**config.mk**
```make
export PLATFORM = asap7
export DESIGN_NAME = vigna_bus_arbiter_flat
export DESIGN_NICKNAME = d
export VERILOG_FILES = /design/src/rtl/vigna_bus_arbiter_if.sv /design/src/rtl/vigna_bus_arbiter.sv /design/src/flat_wrapper.sv
export SDC_FILE = /design/constraint.sdc
export NUM_CORES = 1
export LEC_CHECK = 0
export ABC_AREA = 1
export BUFFER_PORTS_ARGS = -buffer_cell BUFx2_ASAP7_75t_R
export CAP_MARGIN = 20
export CORE_UTILIZATION = 39
export CORNER = TC
export CTS_BUF_LIST = BUFx8_ASAP7_75t_R
export CTS_CLUSTER_SIZE = 28
export DETAILED_ROUTE_END_ITERATION = 6
export PLACE_DENSITY = 0.62
export SYNTH_ARGS = -nofsm -noshare
export SYNTH_HDL_FRONTEND = slang
export SYNTH_SLANG_ARGS = --single-unit
```
**constraint.sdc**
```tcl
# times in ps, capacitances in fF
create_clock -name clk -period 430 [get_ports clk]
set_input_delay 86 -clock clk [delete_from_list [all_inputs] [get_ports clk]]
set_output_delay 86 -clock clk [all_outputs]
set_load 2 [all_outputs]
```
**src/rtl/vigna_bus_arbiter_if.sv**
```systemverilog
// -----------------------------------------------------------------------------
// vigna_bus_arbiter_if
//   Bundles the instruction port, the data port and the shared memory bus of
//   the vigna two-master arbiter.
//   Modports:
//     slave  - the arbiter's view: it accepts core requests on i_* / d_*,
//              issues them on m_*, and reports aborts on bus_err.
//     master - the environment's view (core + memory side), the mirror image.
//   Signals:
//     i_valid/i_ready/i_addr/i_rdata                       instruction fetch port
//     d_valid/d_ready/d_addr/d_rdata/d_wdata/d_wstrb       data port (wstrb 0 = read)
//     m_valid/m_ready/m_addr/m_rdata/m_wdata/m_wstrb       shared bus
//     bus_err                                              one-cycle abort pulse
// -----------------------------------------------------------------------------
interface vigna_bus_arbiter_if;
  logic        i_valid;
  logic        i_ready;
  logic [31:0] i_addr;
  logic [31:0] i_rdata;

  logic        d_valid;
  logic        d_ready;
  logic [31:0] d_addr;
  logic [31:0] d_rdata;
  logic [31:0] d_wdata;
  logic [3:0]  d_wstrb;

  logic        m_valid;
  logic        m_ready;
  logic [31:0] m_addr;
  logic [31:0] m_rdata;
  logic [31:0] m_wdata;
  logic [3:0]  m_wstrb;

  logic        bus_err;

  modport slave (
    input  i_valid, i_addr,
    output i_ready, i_rdata,
    input  d_valid, d_addr, d_wdata, d_wstrb,
    output d_ready, d_rdata,
    output m_valid, m_addr, m_wdata, m_wstrb,
    input  m_ready, m_rdata,
    output bus_err
  );

  modport master (
    output i_valid, i_addr,
    input  i_ready, i_rdata,
    output d_valid, d_addr, d_wdata, d_wstrb,
    input  d_ready, d_rdata,
    input  m_valid, m_addr, m_wdata, m_wstrb,
    output m_ready, m_rdata,
    input  bus_err
  );
endinterface

```
**src/rtl/vigna_bus_arbiter.sv**
```systemverilog
// -----------------------------------------------------------------------------
// vigna_bus_arbiter
//   Merges the vigna core's instruction and data ports onto one shared memory
//   bus. One transaction is outstanding at a time: a request is registered onto
//   the shared bus, the slave's answer is captured, and the requesting port gets
//   a one-cycle ready pulse. A programmable timeout aborts a transaction whose
//   slave never answers, returning zero data and pulsing bus_err.
//   Parameters:
//     PRIORITY - 0: round-robin on ties, 1: data port wins every tie
//     TIMEOUT  - BUSY cycles before abort, 0 disables the timeout
//     CNT_W    - timeout counter width, TIMEOUT must be below 2**CNT_W
//   Ports:
//     clk    - clock, rising edge
//     resetn - asynchronous active-low reset
//     bus    - instruction, data and shared-bus signals (slave modport)
// -----------------------------------------------------------------------------
module vigna_bus_arbiter #(
  parameter int PRIORITY = 0,
  parameter int TIMEOUT  = 0,
  parameter int CNT_W    = 8
) (
  input  logic               clk,
  input  logic               resetn,
  vigna_bus_arbiter_if.slave bus
);

  typedef enum logic [1:0] {
    IDLE = 2'd0,
    BUSY = 2'd1,
    RESP = 2'd2
  } state_t;

  typedef enum logic {
    PORT_I = 1'b0,
    PORT_D = 1'b1
  } port_t;

  localparam logic [CNT_W-1:0] CNT_LAST = CNT_W'(TIMEOUT > 0 ? TIMEOUT - 1 : 0);

  state_t           state;
  state_t           state_d;
  port_t            last_grant;  // also the port owning the current transaction
  port_t            pick;
  logic             do_grant;
  logic             do_done;
  logic             do_abort;
  logic             timeout_hit;
  logic [CNT_W-1:0] cnt;

  logic        i_ready_q;
  logic [31:0] i_rdata_q;
  logic        d_ready_q;
  logic [31:0] d_rdata_q;
  logic        m_valid_q;
  logic [31:0] m_addr_q;
  logic [31:0] m_wdata_q;
  logic [3:0]  m_wstrb_q;
  logic        bus_err_q;

  // Arbitration: a lone requester always wins; on a tie either the data port
  // wins outright or the port that was not served last time wins.
  always_comb begin
    pick = PORT_I;
    if (bus.d_valid && !bus.i_valid) begin
      pick = PORT_D;
    end else if (bus.d_valid && bus.i_valid) begin
      if (PRIORITY != 0) pick = PORT_D;
      else               pick = (last_grant == PORT_I) ? PORT_D : PORT_I;
    end
  end

  assign timeout_hit = (TIMEOUT != 0) && (cnt == CNT_LAST);

  // NOTE: every signal written here gets a default first, so no path through
  // the case statement leaves one unassigned and no latch is inferred.
  always_comb begin
    state_d  = state;
    do_grant = 1'b0;
    do_done  = 1'b0;
    do_abort = 1'b0;
    case (state)
      IDLE: begin
        if (bus.i_valid || bus.d_valid) begin
          do_grant = 1'b1;
          state_d  = BUSY;
        end
      end
      BUSY: begin
        if (bus.m_ready) begin
          do_done = 1'b1;
          state_d = RESP;
        end else if (timeout_hit) begin
          do_abort = 1'b1;
          state_d  = RESP;
        end
      end
      RESP:    state_d = IDLE;
      default: state_d = IDLE;
    endcase
  end

  // NOTE: sequential state uses non-blocking assignments only, so every
  // register samples pre-edge values regardless of statement order.
  always_ff @(posedge clk or negedge resetn) begin
    if (!resetn) state <= IDLE;
    else         state <= state_d;
  end

  // NOTE: everything, including the rdata holding registers, is reset: the
  // outputs must read zero the moment resetn falls, not after a clock edge.
  always_ff @(posedge clk or negedge resetn) begin
    if (!resetn) begin
      last_grant <= PORT_D;  // makes the first tie go to the instruction port
      cnt        <= '0;
      i_ready_q  <= 1'b0;
      i_rdata_q  <= '0;
      d_ready_q  <= 1'b0;
      d_rdata_q  <= '0;
      m_valid_q  <= 1'b0;
      m_addr_q   <= '0;
      m_wdata_q  <= '0;
      m_wstrb_q  <= '0;
      bus_err_q  <= 1'b0;
    end else begin
      // Ready and error are single-cycle pulses.
      i_ready_q <= 1'b0;
      d_ready_q <= 1'b0;
      bus_err_q <= 1'b0;

      if (do_grant) begin
        last_grant <= pick;
        cnt        <= '0;
        m_valid_q  <= 1'b1;
        if (pick == PORT_D) begin
          m_addr_q  <= bus.d_addr;
          m_wdata_q <= bus.d_wdata;
          m_wstrb_q <= bus.d_wstrb;
        end else begin
          m_addr_q  <= bus.i_addr;
          m_wdata_q <= '0;
          m_wstrb_q <= '0;
        end
      end

      if (do_done || do_abort) begin
        m_valid_q <= 1'b0;
        m_wstrb_q <= '0;
        bus_err_q <= do_abort;
        // An aborted transaction returns zero instead of whatever is on m_rdata.
        if (last_grant == PORT_D) begin
          d_ready_q <= 1'b1;
          d_rdata_q <= do_done ? bus.m_rdata : 32'h0;
        end else begin
          i_ready_q <= 1'b1;
          i_rdata_q <= do_done ? bus.m_rdata : 32'h0;
        end
      end else if (state == BUSY) begin
        cnt <= cnt + CNT_W'(1);
      end
    end
  end

  assign bus.i_ready = i_ready_q;
  assign bus.i_rdata = i_rdata_q;
  assign bus.d_ready = d_ready_q;
  assign bus.d_rdata = d_rdata_q;
  assign bus.m_valid = m_valid_q;
  assign bus.m_addr  = m_addr_q;
  assign bus.m_wdata = m_wdata_q;
  assign bus.m_wstrb = m_wstrb_q;
  assign bus.bus_err = bus_err_q;

endmodule
```
**src/flat_wrapper.sv**
```systemverilog
// flat-port wrapper written by rule: the top's interface ports become plain ports
module vigna_bus_arbiter_flat 
#(
  parameter int PRIORITY = 0,
  parameter int TIMEOUT  = 0,
  parameter int CNT_W    = 8
)
  (clk, resetn, bus_i_valid, bus_i_addr, bus_i_ready, bus_i_rdata, bus_d_valid, bus_d_addr, bus_d_wdata, bus_d_wstrb, bus_d_ready, bus_d_rdata, bus_m_valid, bus_m_addr, bus_m_wdata, bus_m_wstrb, bus_m_ready, bus_m_rdata, bus_bus_err);
  vigna_bus_arbiter_if bus_i ();
  input  logic clk;
  input  logic resetn;
  input wire logic [$bits(bus_i.i_valid)-1:0] bus_i_valid;
  input wire logic [$bits(bus_i.i_addr)-1:0] bus_i_addr;
  output wire logic [$bits(bus_i.i_ready)-1:0] bus_i_ready;
  output wire logic [$bits(bus_i.i_rdata)-1:0] bus_i_rdata;
  input wire logic [$bits(bus_i.d_valid)-1:0] bus_d_valid;
  input wire logic [$bits(bus_i.d_addr)-1:0] bus_d_addr;
  input wire logic [$bits(bus_i.d_wdata)-1:0] bus_d_wdata;
  input wire logic [$bits(bus_i.d_wstrb)-1:0] bus_d_wstrb;
  output wire logic [$bits(bus_i.d_ready)-1:0] bus_d_ready;
  output wire logic [$bits(bus_i.d_rdata)-1:0] bus_d_rdata;
  output wire logic [$bits(bus_i.m_valid)-1:0] bus_m_valid;
  output wire logic [$bits(bus_i.m_addr)-1:0] bus_m_addr;
  output wire logic [$bits(bus_i.m_wdata)-1:0] bus_m_wdata;
  output wire logic [$bits(bus_i.m_wstrb)-1:0] bus_m_wstrb;
  input wire logic [$bits(bus_i.m_ready)-1:0] bus_m_ready;
  input wire logic [$bits(bus_i.m_rdata)-1:0] bus_m_rdata;
  output wire logic [$bits(bus_i.bus_err)-1:0] bus_bus_err;
  assign bus_i.i_valid = bus_i_valid;
  assign bus_i.i_addr = bus_i_addr;
  assign bus_i_ready = bus_i.i_ready;
  assign bus_i_rdata = bus_i.i_rdata;
  assign bus_i.d_valid = bus_d_valid;
  assign bus_i.d_addr = bus_d_addr;
  assign bus_i.d_wdata = bus_d_wdata;
  assign bus_i.d_wstrb = bus_d_wstrb;
  assign bus_d_ready = bus_i.d_ready;
  assign bus_d_rdata = bus_i.d_rdata;
  assign bus_m_valid = bus_i.m_valid;
  assign bus_m_addr = bus_i.m_addr;
  assign bus_m_wdata = bus_i.m_wdata;
  assign bus_m_wstrb = bus_i.m_wstrb;
  assign bus_i.m_ready = bus_m_ready;
  assign bus_i.m_rdata = bus_m_rdata;
  assign bus_bus_err = bus_i.bus_err;
  vigna_bus_arbiter #(.PRIORITY(PRIORITY), .TIMEOUT(TIMEOUT), .CNT_W(CNT_W)) u_core (.clk(clk), .resetn(resetn), .bus(bus_i));
endmodule
```
# Word-level counts from Yosys, hierarchy flattened
# Cells that the tools add are included.
# op_classes
addsub	0
multipliers	0
div	0
order_cmp	0
eq_ne	3
shift	0
mux	20
bitwise	1
n_reduce_logical	9
# ops
operator	count
$mux W32	2
$mux W1	12
$mux W4	3
$reduce_and A2 Y1	3
$mux W2	2
$pmux W2 S2	1
$eq A2 B1 Y1 const B	1
$logic_and A1 B1 Y1	2
$logic_not A2 Y1	1
$ne A2 B1 Y1 const B	1
$ne A2 B2 Y1 const B	1
$reduce_bool A2 Y1	1
$logic_not A1 Y1	1
$logic_or A1 B1 Y1	1
$not A1 Y1	1
# word_totals
ff_bits	138
latchBits	0
mem_bits_rw	0
rom_bits	0
input_bits	137
wordCells	43
n_memories	0

# Longest topological paths before layout
# Gate-level depths: netlist of the first run.
# logic_depth
word_depth	6
depth_mapped	7

# Worst setup path before layout of the first run
# Ideal clock, no wire load.
# synth_path
path_type	register to register
from	register u_core.state[1]
to	register u_core.m_wdata_q[21] (netlist: u_core.bus.m_wdata[21])
setup_time_ps	26.8
arrival_ps	225.8
t_required_ps	403.2
setup_slack_ps	177.4
stages_incl_launch_ff	6
n_path_buf	2
period_less_slack_ps	252.6
path_cell_list	DFFASRHQNx1 > NAND2x1 > NOR2x1 > BUFx3 > BUFx2 > OAI22x1
# synth_between
elab_chain_cells	2
# synth_rtl
element	line	text
from (decl)	vigna_bus_arbiter.sv:40	state_t state;
from (signal assigned)	vigna_bus_arbiter.sv:106	else state <= state_d;
$logic_not A2 Y1	vigna_bus_arbiter.sv:81	case (state)
$mux W1	vigna_bus_arbiter.sv:81	
to (signal assigned)	vigna_bus_arbiter.sv:136	m_wdata_q <= bus.d_wdata;
to (decl)	vigna_bus_arbiter.sv:56	logic [31:0] m_wdata_q;
# No other way between the ends.
# A chain may end at the register's enable or synchronous reset.

# Final worst setup path of the first run
# layout_path
from	register u_core.state[0]
to	register u_core.i_rdata_q[19] (netlist: u_core.bus.i_rdata[19])
# layout_between
elab_chain_cells	3
# layout_rtl
element	line	text
$eq A2 B1 Y1	--	
$mux W1	vigna_bus_arbiter.sv:81	
$reduce_and A2 Y1 (no source line)	--	
to (signal assigned)	vigna_bus_arbiter.sv:155	i_rdata_q <= do_done ? bus.m_rdata : 32'h0;
to (decl)	vigna_bus_arbiter.sv:51	logic [31:0] i_rdata_q;
# No other way between the ends.

==> impl_metrics.py, run 1 <==
metrics = {
    "finish": {
        "fillers": 1490,
        "area_delta_synth_final_pct": 29.1,
        "final_common_cell": "BUFx2",
        "layout-drive-gt1-share_pct": 29.8,
        "final_nets": 1308,
        "layout.area.seq_um2": 52.3,
        "multi_input_area_um2": 42.8,
        "layout_common_cells": "BUFx2, INVx1, DFFASRHQNx1, TIEHIx1, NOR2x1",
        "diodes": 0,
    },
    "clocking": {
        "cts_tree": "done",
        "clk_pin_slew_ps": 18,
        "hold_buffers": 0,
        "cts_made_buffers": 17,
        "postCtsSetupBuffers": 0,
        "cts_resized": 0,
        "cts-htree-levels": 4,
        "cts.sinks": 138,
        "cts_root_buffer": "BUFx8",
        "clk_latency_ps": 62,
        "cts.path.max_buffers": 2,
    },
    "critical_path": {
        "arrival_ps": 342,
        "path_max_fanout": 35,
        "rr_worst_depth": 5,
        "worst-setup-path-type": "reg2reg",
        "cp-start-kind": "register",
        "cp-end-kind": "register",
        "required_ps": 472,
    },
    "sta": {
        "setup_viol_count_final": 0,
        "period_minus_slack_ps": 300,
        "tightest_slew_ps": 197,
        "fin_ws_ps": 130,
        "rsz0062_at_grt": "no",
        "max_clock_freq_mhz": 3340,
        "hold_viol": 0,
        "maxSlewViolCount": 0,
        "fin_worst_skew_ps": 3.72,
        "tns_ps": 0,
        "fin_crit_sh_pct": 69.7,
        "slew_headroom_pct": 38.6,
    },
    "placement": {
        "io_buffer_count": 271,
        "place.gp.congestion": 0.562,
        "hpwl_mm": 1.77,
        "pre_cts_ws_ps": 101,
    },
    "synth": {
        "yosys_warnings": 1,
        "synth_area_per_cell_um2": 0.139,
        "synth_xor_area_share_pct": 0,
        "ys_types": 22,
        "syn_area_um2": 108,
        "yosysSeqAreaShare_pct": 48.5,
        "synth_top_cell_area_share_pct": 48.5,
        "yosys.area_share.adder_pct": 0,
        "yosysTopAreaCell": "DFFASRHQNx1",
        "ys_ff_latch": 138,
        "synthSimpleGateAreaFrac_pct": 27.5,
        "synth_comb_area_leader": "simple AND/OR/NAND/NOR gates",
        "synth_area_leaders": "DFFASRHQNx1, NOR2x1, NOR3x1",
        "synth-compound-area-share_pct": 12.2,
        "postSynthCellCount": 774,
    },
    "power": {
        "power_leakage_uw": 0.0846,
        "vdd_drop_max_v": 0.00595,
        "power.density_mw_per_mm2": 15100,
    },
    "global_route": {
        "grt_pass1_vias": 7484,
        "overflow": 0,
        "grt_max_degree": 65,
        "globalRouteTotalUtil_pct": 8.64,
        "grt_pass1_wl_mm": 3.77,
    },
    "route": {
        "dr.pass1.iters": 4,
        "route.layer.m2.wl_um": 879,
        "wl_m4_um": 250,
        "via_per_inst": 5.72,
        "num_vias": 7456,
        "drtIter0Drc": 126,
        "drc": 0,
        "m3_length_mm": 1.10,
        "wl_per_cell_um": 1.85,
        "routed_wirelength_mm": 2.41,
        "ant_nets": 0,
    },
    "floorplanning": {
        "die_x_um": 18.6,
        "rows": 61,
        "die-area_um2": 347,
        "coreArea_um2": 273,
        "die_height_um": 18.6,
        "num_io_pins": 273,
        "start_util_pct": 39.5,
    },
    "outcome": {
        "status": "complete, no violations",
    },
    "run": {
        "drv_cap": 0,
    },
    "hold_path": {
        "hold_class": "in2async",
    },
}
## cell type report
class	count	share of cell area [%]
sequential	138	37.6
multi-input combinational	383	30.7
timing repair buffer	283	15.3
inverter	209	6.59
tie	139	4.36
tap	122	2.55
clock buffer	18	2.26
clock inverter	12	0.680
## sequential cells by signal, summed over array words and instances (netlist names)
register            cells
u_core.bus.m_wdata     32
u_core.bus.d_rdata     32
u_core.bus.m_wstrb      4
u_core.bus.m_valid      1
u_core.state            2
u_core.bus.i_rdata     32
u_core.last_grant       1
u_core.bus.m_addr      32
u_core.bus.i_ready      1
u_core.bus.d_ready      1
## report_power, final
| part | leakage (uW) | internal [uW] | switching [uW] |
|---|---|---|---|
| sequential | 0.0242 | 653 | 76.1 |
| clock | 0.00535 | 153 | 150 |
| combinational | 0.0551 | 396 | 681 |
## critical path, cell delays in order, from the launching register on
cell and delay (ps):
DFFASRHQNx1 66, INVx1 25, NAND3x2 27, BUFx3 78, NOR3x1 36, NOR2x1 16
## worst paths after layout
| check | to | startpoint | slack (ps) |
|---|---|---|---|
| worst min-delay path | u_core.bus.m_addr[19] | resetn | 37 |
| min in group clk | u_core.bus.m_wdata[17] | bus_d_wdata[17] | 39 |
| worst max-delay path | u_core.bus.i_rdata[19] | u_core.state[0] | 130 |
| worst min register to register | u_core.bus.m_wdata[9] | u_core.bus.m_wdata[9] | 57 |
| worst max register to register | u_core.bus.i_rdata[19] | u_core.state[0] | 130 |
| max in group asynchronous | u_core.bus.m_wdata[1] | resetn | 256 |
## synth_stat cells
cell	count
NOR2x2	2
NAND2x2	1
TIELOx1	1
NOR3x1	64
NOR2x1	130
NAND3x2	1
NAND3x1	4
BUFx4f	3
BUFx3	22
OA21x2	1
AND2x2	34
OAI21x1	64
AOI211x1	1
INVx1	208
TIEHIx1	1
BUFx2	17
AOI21x1	5
DFFASRHQNx1	138
NAND2x1	42
AO21x1	2
INVx4	1
OAI22x1	32
## per-layer routing
layer | share of wire, % | GRT usage (%)
M7 | 0 | 0
M2 | 36 | 18.3
M6 | 0 | 0
M3 | 46 | 16.4
M4 | 10 | 3.91
M5 | 7.5 | 4.27
## cells by family after synthesis
| family | Yosys count |
|---|---|
| other cells | 2 |
| compound gates | 105 |
| buf+inv | 251 |
| simple gates | 278 |
| flops | 138 |
## per-stage QoR
stage	instances	util (%)	hold WS [ps]	cell area (um^2)	power [uW]
6_report	1304	51.0	37.0	139	2110
5_1_grt	1304	51.0	34.9	139	2200
2_1_floorplan	911	-	55.7	114	1520
4_1_cts	1304	51.0	36.6	139	2130
3_3_place_gp	1274	49.5	57.0	135	1820
3_5_place_dp	1274	49.5	57.1	135	1830
Power figures use the tool's default switching activity.
==> inputs of run 2 (changes only) <==
- clock period: 430 -> 285 ps (I/O delays scaled with it)
==> run 2 against run 1 <==
  * Clock-buffer cell count unchanged
  * Die area is the same
  * Critical endpoint is now u_core.bus.m_addr[10]
  * Critical path type unchanged
  * Cell count increased by 0.84%
==> impl_metrics.py, run 2 (same netlist as run 1, synthesis figures left out) <==
metrics = {
    "power": {
        "vdd_drop_max_v": 0.00765,
        "power_leakage_uw": 0.0872,
        "power.density_mw_per_mm2": 22900,
        "power_uw": 3230,
    },
    "run": {
        "drv_cap": 0,
    },
    "critical_path": {
        "crit_cells": 5,
        "crit_path_start": "u_core.last_grant",
        "required_ps": 329,
        "cp-end-kind": "register",
        "rr_worst_depth": 5,
        "arrival_ps": 321,
        "critical-path-top-delay-family": "flip-flops",
        "path_cells": "INVx4, AOI21x1, BUFx6f, AND2x2, OAI21x1",
        "slowest_stage": "DFFASRHQNx1",
        "cp-start-kind": "register",
        "worst-setup-path-type": "reg2reg",
        "crit_end": "u_core.bus.m_addr[10]",
        "timing.rr.start": "u_core.last_grant",
        "cp_slowest_stage_delay_ps": 74,
        "path_max_fanout": 64,
        "r2r_end": "u_core.bus.m_addr[10]",
        "worst-r2r-setup-slack_ps": 7,
        "critical_path_buf_inv_count": 2,
    },
    "clocking": {
        "clk_latency_ps": 64,
        "postCtsSetupBuffers": 0,
        "cts.sinks": 138,
        "cts_root_buffer": "BUFx8",
        "cts_made_buffers": 17,
        "cts_tree": "done",
        "cts.path.max_buffers": 2,
        "cts-htree-levels": 4,
        "clk_pin_slew_ps": 17,
    },
    "sta": {
        "slew_headroom_pct": 50.4,
        "fin_crit_sh_pct": 97.5,
        "rsz0062_at_grt": "no",
        "fin_worst_skew_ps": 4.14,
        "tns_ps": 0,
        "hold_viol": 0,
        "maxSlewViolCount": 0,
        "max_clock_freq_mhz": 3600,
        "tightest_slew_ps": 159,
        "period_minus_slack_ps": 278,
        "setup_viol_count_final": 0,
    },
    "route": {
        "drc": 0,
        "wl_per_cell_um": 1.84,
        "dr.pass1.iters": 2,
        "drtIter0Drc": 131,
        "via_per_inst": 5.82,
        "num_vias": 7650,
        "m3_length_mm": 1.11,
        "route.layer.m2.wl_um": 887,
        "wl_m4_um": 256,
        "ant_nets": 0,
        "routed_wirelength_mm": 2.43,
    },
    "finish": {
        "final_common_cell": "BUFx2",
        "final_nets": 1317,
        "diodes": 0,
        "utilization_pct": 51.6,
        "layout-drive-gt1-share_pct": 30.5,
        "area_delta_synth_final_pct": 30.5,
        "final_area_um2": 141,
        "layout_common_cells": "BUFx2, INVx1, DFFASRHQNx1, TIEHIx1, NOR2x1",
    },
    "hold_path": {
        "hold_class": "in2reg",
    },
    "global_route": {
        "globalRouteTotalUtil_pct": 8.65,
        "grt_pass1_wl_mm": 3.78,
        "overflow": 0,
        "grt_max_degree": 65,
        "grt_pass1_vias": 7525,
    },
    "floorplanning": {
        "die_height_um": 18.6,
        "die-area_um2": 347,
        "num_io_pins": 273,
        "rows": 61,
        "die_x_um": 18.6,
        "coreArea_um2": 273,
        "start_util_pct": 39.5,
    },
    "placement": {
        "place.gp.congestion": 0.553,
        "placed_cell_area_um2": 136,
        "io_buffer_count": 271,
        "hpwl_mm": 1.81,
    },
    "outcome": {
        "status": "complete, no violations",
    },
}
-- run 2: where the power goes --
group | leakage, uW | switching [uW] | internal (uW)
Clock | 0.00568 | 243 | 236
Combinational | 0.0574 | 1040 | 617
Sequential | 0.0242 | 113 | 985
-- run 2: cell type report --
| cell class | count | area [um^2] |
|---|---|---|
| repair buffers | 292 | 22.5 |
| clock inverters | 14 | 1.20 |
| inverters | 209 | 9.19 |
| flip-flops and latches | 138 | 52.3 |
| well taps | 122 | 3.56 |
| multi-input cells | 383 | 42.8 |
| clock buffers | 18 | 3.15 |
| tie cells | 139 | 6.08 |
| fillers | 1535 | 132 |
-- run 2: worst min path at each step --
| stage | startpoint | end | slack (ps) | depth (start not counted) |
|---|---|---|---|---|
| 2_1_floorplan | resetn | u_core.last_grant | 30 | 0 |
| 3_3_place_gp | u_core.bus.m_wdata[8] | u_core.bus.m_wdata[8] | 57 | 1 |
| 4_1_cts | bus_d_wdata[16] | u_core.bus.m_wdata[16] | 6 | 3 |
| 6_report | bus_d_wdata[19] | u_core.bus.m_wdata[19] | 9 | 3 |
| 3_5_place_dp | u_core.bus.m_wdata[3] | u_core.bus.m_wdata[3] | 57 | 1 |
| 5_1_grt | bus_d_wdata[16] | u_core.bus.m_wdata[16] | 5 | 3 |
-- run 2: metrics by stage --
| stage | setup slack (ps) | hold slack, ps | cells |
|---|---|---|---|
| after CTS | 26.4 | 6.11 | 1315 |
| after global routing | 4.80 | 4.81 | 1315 |
| after detailed placement | 26.4 | 57.1 | 1282 |
| after floorplan | 32.4 | 30.3 | 911 |
| after global placement | 26.7 | 57.0 | 1282 |
| final | 7.15 | 8.82 | 1315 |
-- run 2: repair_timing --
item	in CTS	in global routing
endpoints found under the hold margin	12	0
hold buffers	1	0
resized for setup	0	0
-- run 2: worst min-delay path, cell delays in order --
cell and delay, ps:
BUFx2 15, INVx1 8, OAI22x1 8
-- run 2: layer usage --
metal	vias to the layer above	share of wire [%]	track usage, %
M1	2959	-	-
M4	171	11	4.00
M6	0	0	0
M7	-	0	0
M2	4064	37	18.3
M3	454	46	16.6
M5	2	6.9	4.03
==> inputs of run 3 (changes only) <==
- CAP_MARGIN: 20 -> default
- CTS_BUF_LIST: BUFx8_ASAP7_75t_R -> default
- clock period: 285 -> 274 ps (I/O delays scaled with it)
==> run 3 against run 2 <==
  * Cell count is 9.6% higher
  * Non-clock buffer count is 126 higher
  * Register-to-register slack worse by 3 ps
  * Design area is 7.4% higher
  * Power is 9.1% higher
  * Setup slack worse by 3.0 ps
  * Clock skew is 1.5 ps higher
  * Critical path depth is 1 lower
==> impl_metrics.py, run 3 (same netlist as run 1, synthesis figures left out) <==
metrics = {
    "outcome": {
        "status": "complete, no violations",
    },
    "placement": {
        "numPlacedInstances": 1282,
        "placed_cell_area_um2": 136,
        "hpwl_mm": 1.81,
        "place.gp.congestion": 0.542,
        "io_buffer_count": 271,
    },
    "route": {
        "wl_m4_um": 257,
        "route.layer.m2.wl_um": 910,
        "drc": 0,
        "via_per_inst": 5.73,
        "num_vias": 8259,
        "routed_wirelength_mm": 2.54,
        "dr.pass1.iters": 3,
        "wl_per_cell_um": 1.76,
        "ant_nets": 0,
        "drtIter0Drc": 223,
        "m3_length_mm": 1.22,
    },
    "global_route": {
        "grt_pass1_vias": 8121,
        "grt_pass1_wl_mm": 3.98,
        "globalRouteTotalUtil_pct": 9.01,
        "overflow": 0,
        "grt_max_degree": 55,
    },
    "sta": {
        "setup_viol_count_final": 0,
        "fin_crit_sh_pct": 98.5,
        "fin_worst_skew_ps": 5.65,
        "maxSlewViolCount": 0,
        "tightest_slew_ps": 118,
        "slew_headroom_pct": 63.2,
        "max_clock_freq_mhz": 3710,
        "fin_hold_ws_ps": 4.47,
        "period_minus_slack_ps": 270,
        "hold_viol": 0,
    },
    "floorplanning": {
        "start_util_pct": 39.5,
        "coreArea_um2": 273,
        "die_height_um": 18.6,
        "rows": 61,
        "num_io_pins": 273,
        "die_x_um": 18.6,
        "die-area_um2": 347,
    },
    "finish": {
        "final_common_cell": "BUFx2",
        "layout-drive-gt1-share_pct": 37.1,
        "final_nets": 1443,
        "diodes": 0,
        "area_delta_synth_final_pct": 40.1,
        "final_area_um2": 151,
        "final_cells": 1441,
        "fillers": 1536,
        "layout_common_cells": "BUFx2, INVx1, DFFASRHQNx1, TIEHIx1, NOR2x1",
    },
    "critical_path": {
        "worst-setup-path-type": "reg2reg",
        "required_ps": 330,
        "cp-start-kind": "register",
        "arrival_ps": 326,
        "path_max_fanout": 37,
        "cp-end-kind": "register",
    },
    "clocking": {
        "clk_pin_slew_ps": 17,
        "cts.path.max_buffers": 2,
        "clk_latency_ps": 84,
        "cts_root_buffer": "BUFx4",
        "cts_made_buffers": 17,
        "cts-htree-levels": 4,
        "cts.sinks": 138,
        "cts_tree": "done",
    },
    "power": {
        "power.density_mw_per_mm2": 23300,
        "power_uw": 3520,
        "power_leakage_uw": 0.0980,
        "vdd_drop_max_v": 0.0107,
    },
    "run": {
        "drv_cap": 0,
    },
    "hold_path": {
        "hold_class": "in2reg",
    },
}
run 3: changes by cell type in the layout (fill, tap and decap cells not counted):
cell | previous run | this run
BUFx2 | 271 | 397
BUFx10 | 1 | 22
BUFx8 | 18 | 3
BUFx6f | 13 | 11
INVx2 | 2 | 0
INVx4 | 6 | 4
INVx5 | 3 | 1
BUFx12f | 0 | 1
BUFx3 | 6 | 7
BUFx4 | 1 | 2
INVx6 | 1 | 0
run 3: critical path: stages (launching register included):
cell and delay (ps):
DFFASRHQNx1 79, NAND2x1 32, NOR2x1 29, BUFx6f 40
OAI22x1 34
run 3: metrics by stage:
step	setup slack [ps]	TNS, ps	utilization [%]
5_1_grt	-0.926	-1.72	55.4
3_5_place_dp	22.1	0	49.9
3_3_place_gp	26.2	0	49.9
2_1_floorplan	21.4	0	-
6_report	4.16	0	55.4
4_1_cts	20.0	0	54.5
run 3: area by class of cell:
cell class	instances	area (um^2)	area share, %
Inverter	209	9.19	6.08
Tap cell	122	3.56	2.35
Clock inverter	7	0.583	0.386
Multi-Input combinational cell	383	42.8	28.3
Clock buffer	25	4.91	3.25
Timing Repair Buffer	418	31.7	21.0
Sequential cell	138	52.3	34.6
Tie cell	139	6.08	4.02
run 3: path summary, 6_finish.rpt:
| kind | slack (ps) | endpoint | start | cells past startpoint |
|---|---|---|---|---|
| worst max-delay path | 4 | u_core.bus.m_wdata[6] | u_core.state[1] | 4 |
| worst min-delay path | 4 | u_core.bus.m_wdata[5] | bus_d_wdata[5] | 4 |
| worst max register to register | 4 | u_core.bus.m_wdata[6] | u_core.state[1] | 4 |
| worst min register to register | 57 | u_core.bus.m_wdata[8] | u_core.bus.m_wdata[8] | 1 |
| max in group asynchronous | 200 | u_core.last_grant | resetn | 3 |
| min in group asynchronous | 13 | u_core.bus.m_wstrb[3] | resetn | 3 |
run 3: repair_timing:
item / CTS / global route
resized for setup: 0 / 1
setup buffers: 0 / 0
endpoints found under the setup margin: 0 / 13
hold endpoints to repair: 139 / 31
hold buffers: 97 / 30
run 3: power by group:
part           internal (uW)  switching, uW
combinational            663           1090
clock                    378            249
sequential              1030            119
run 3: routing by layer:
layer / vias up / track usage [%] / part of all wire, %
M2: 4381 / 18.9 / 36
M7: - / 0 / 0.12
M4: 173 / 3.82 / 10
M5: 2 / 3.71 / 6.1
M6: 2 / 0 / 0
M3: 490 / 18.1 / 48
M1: 3211 / - / -
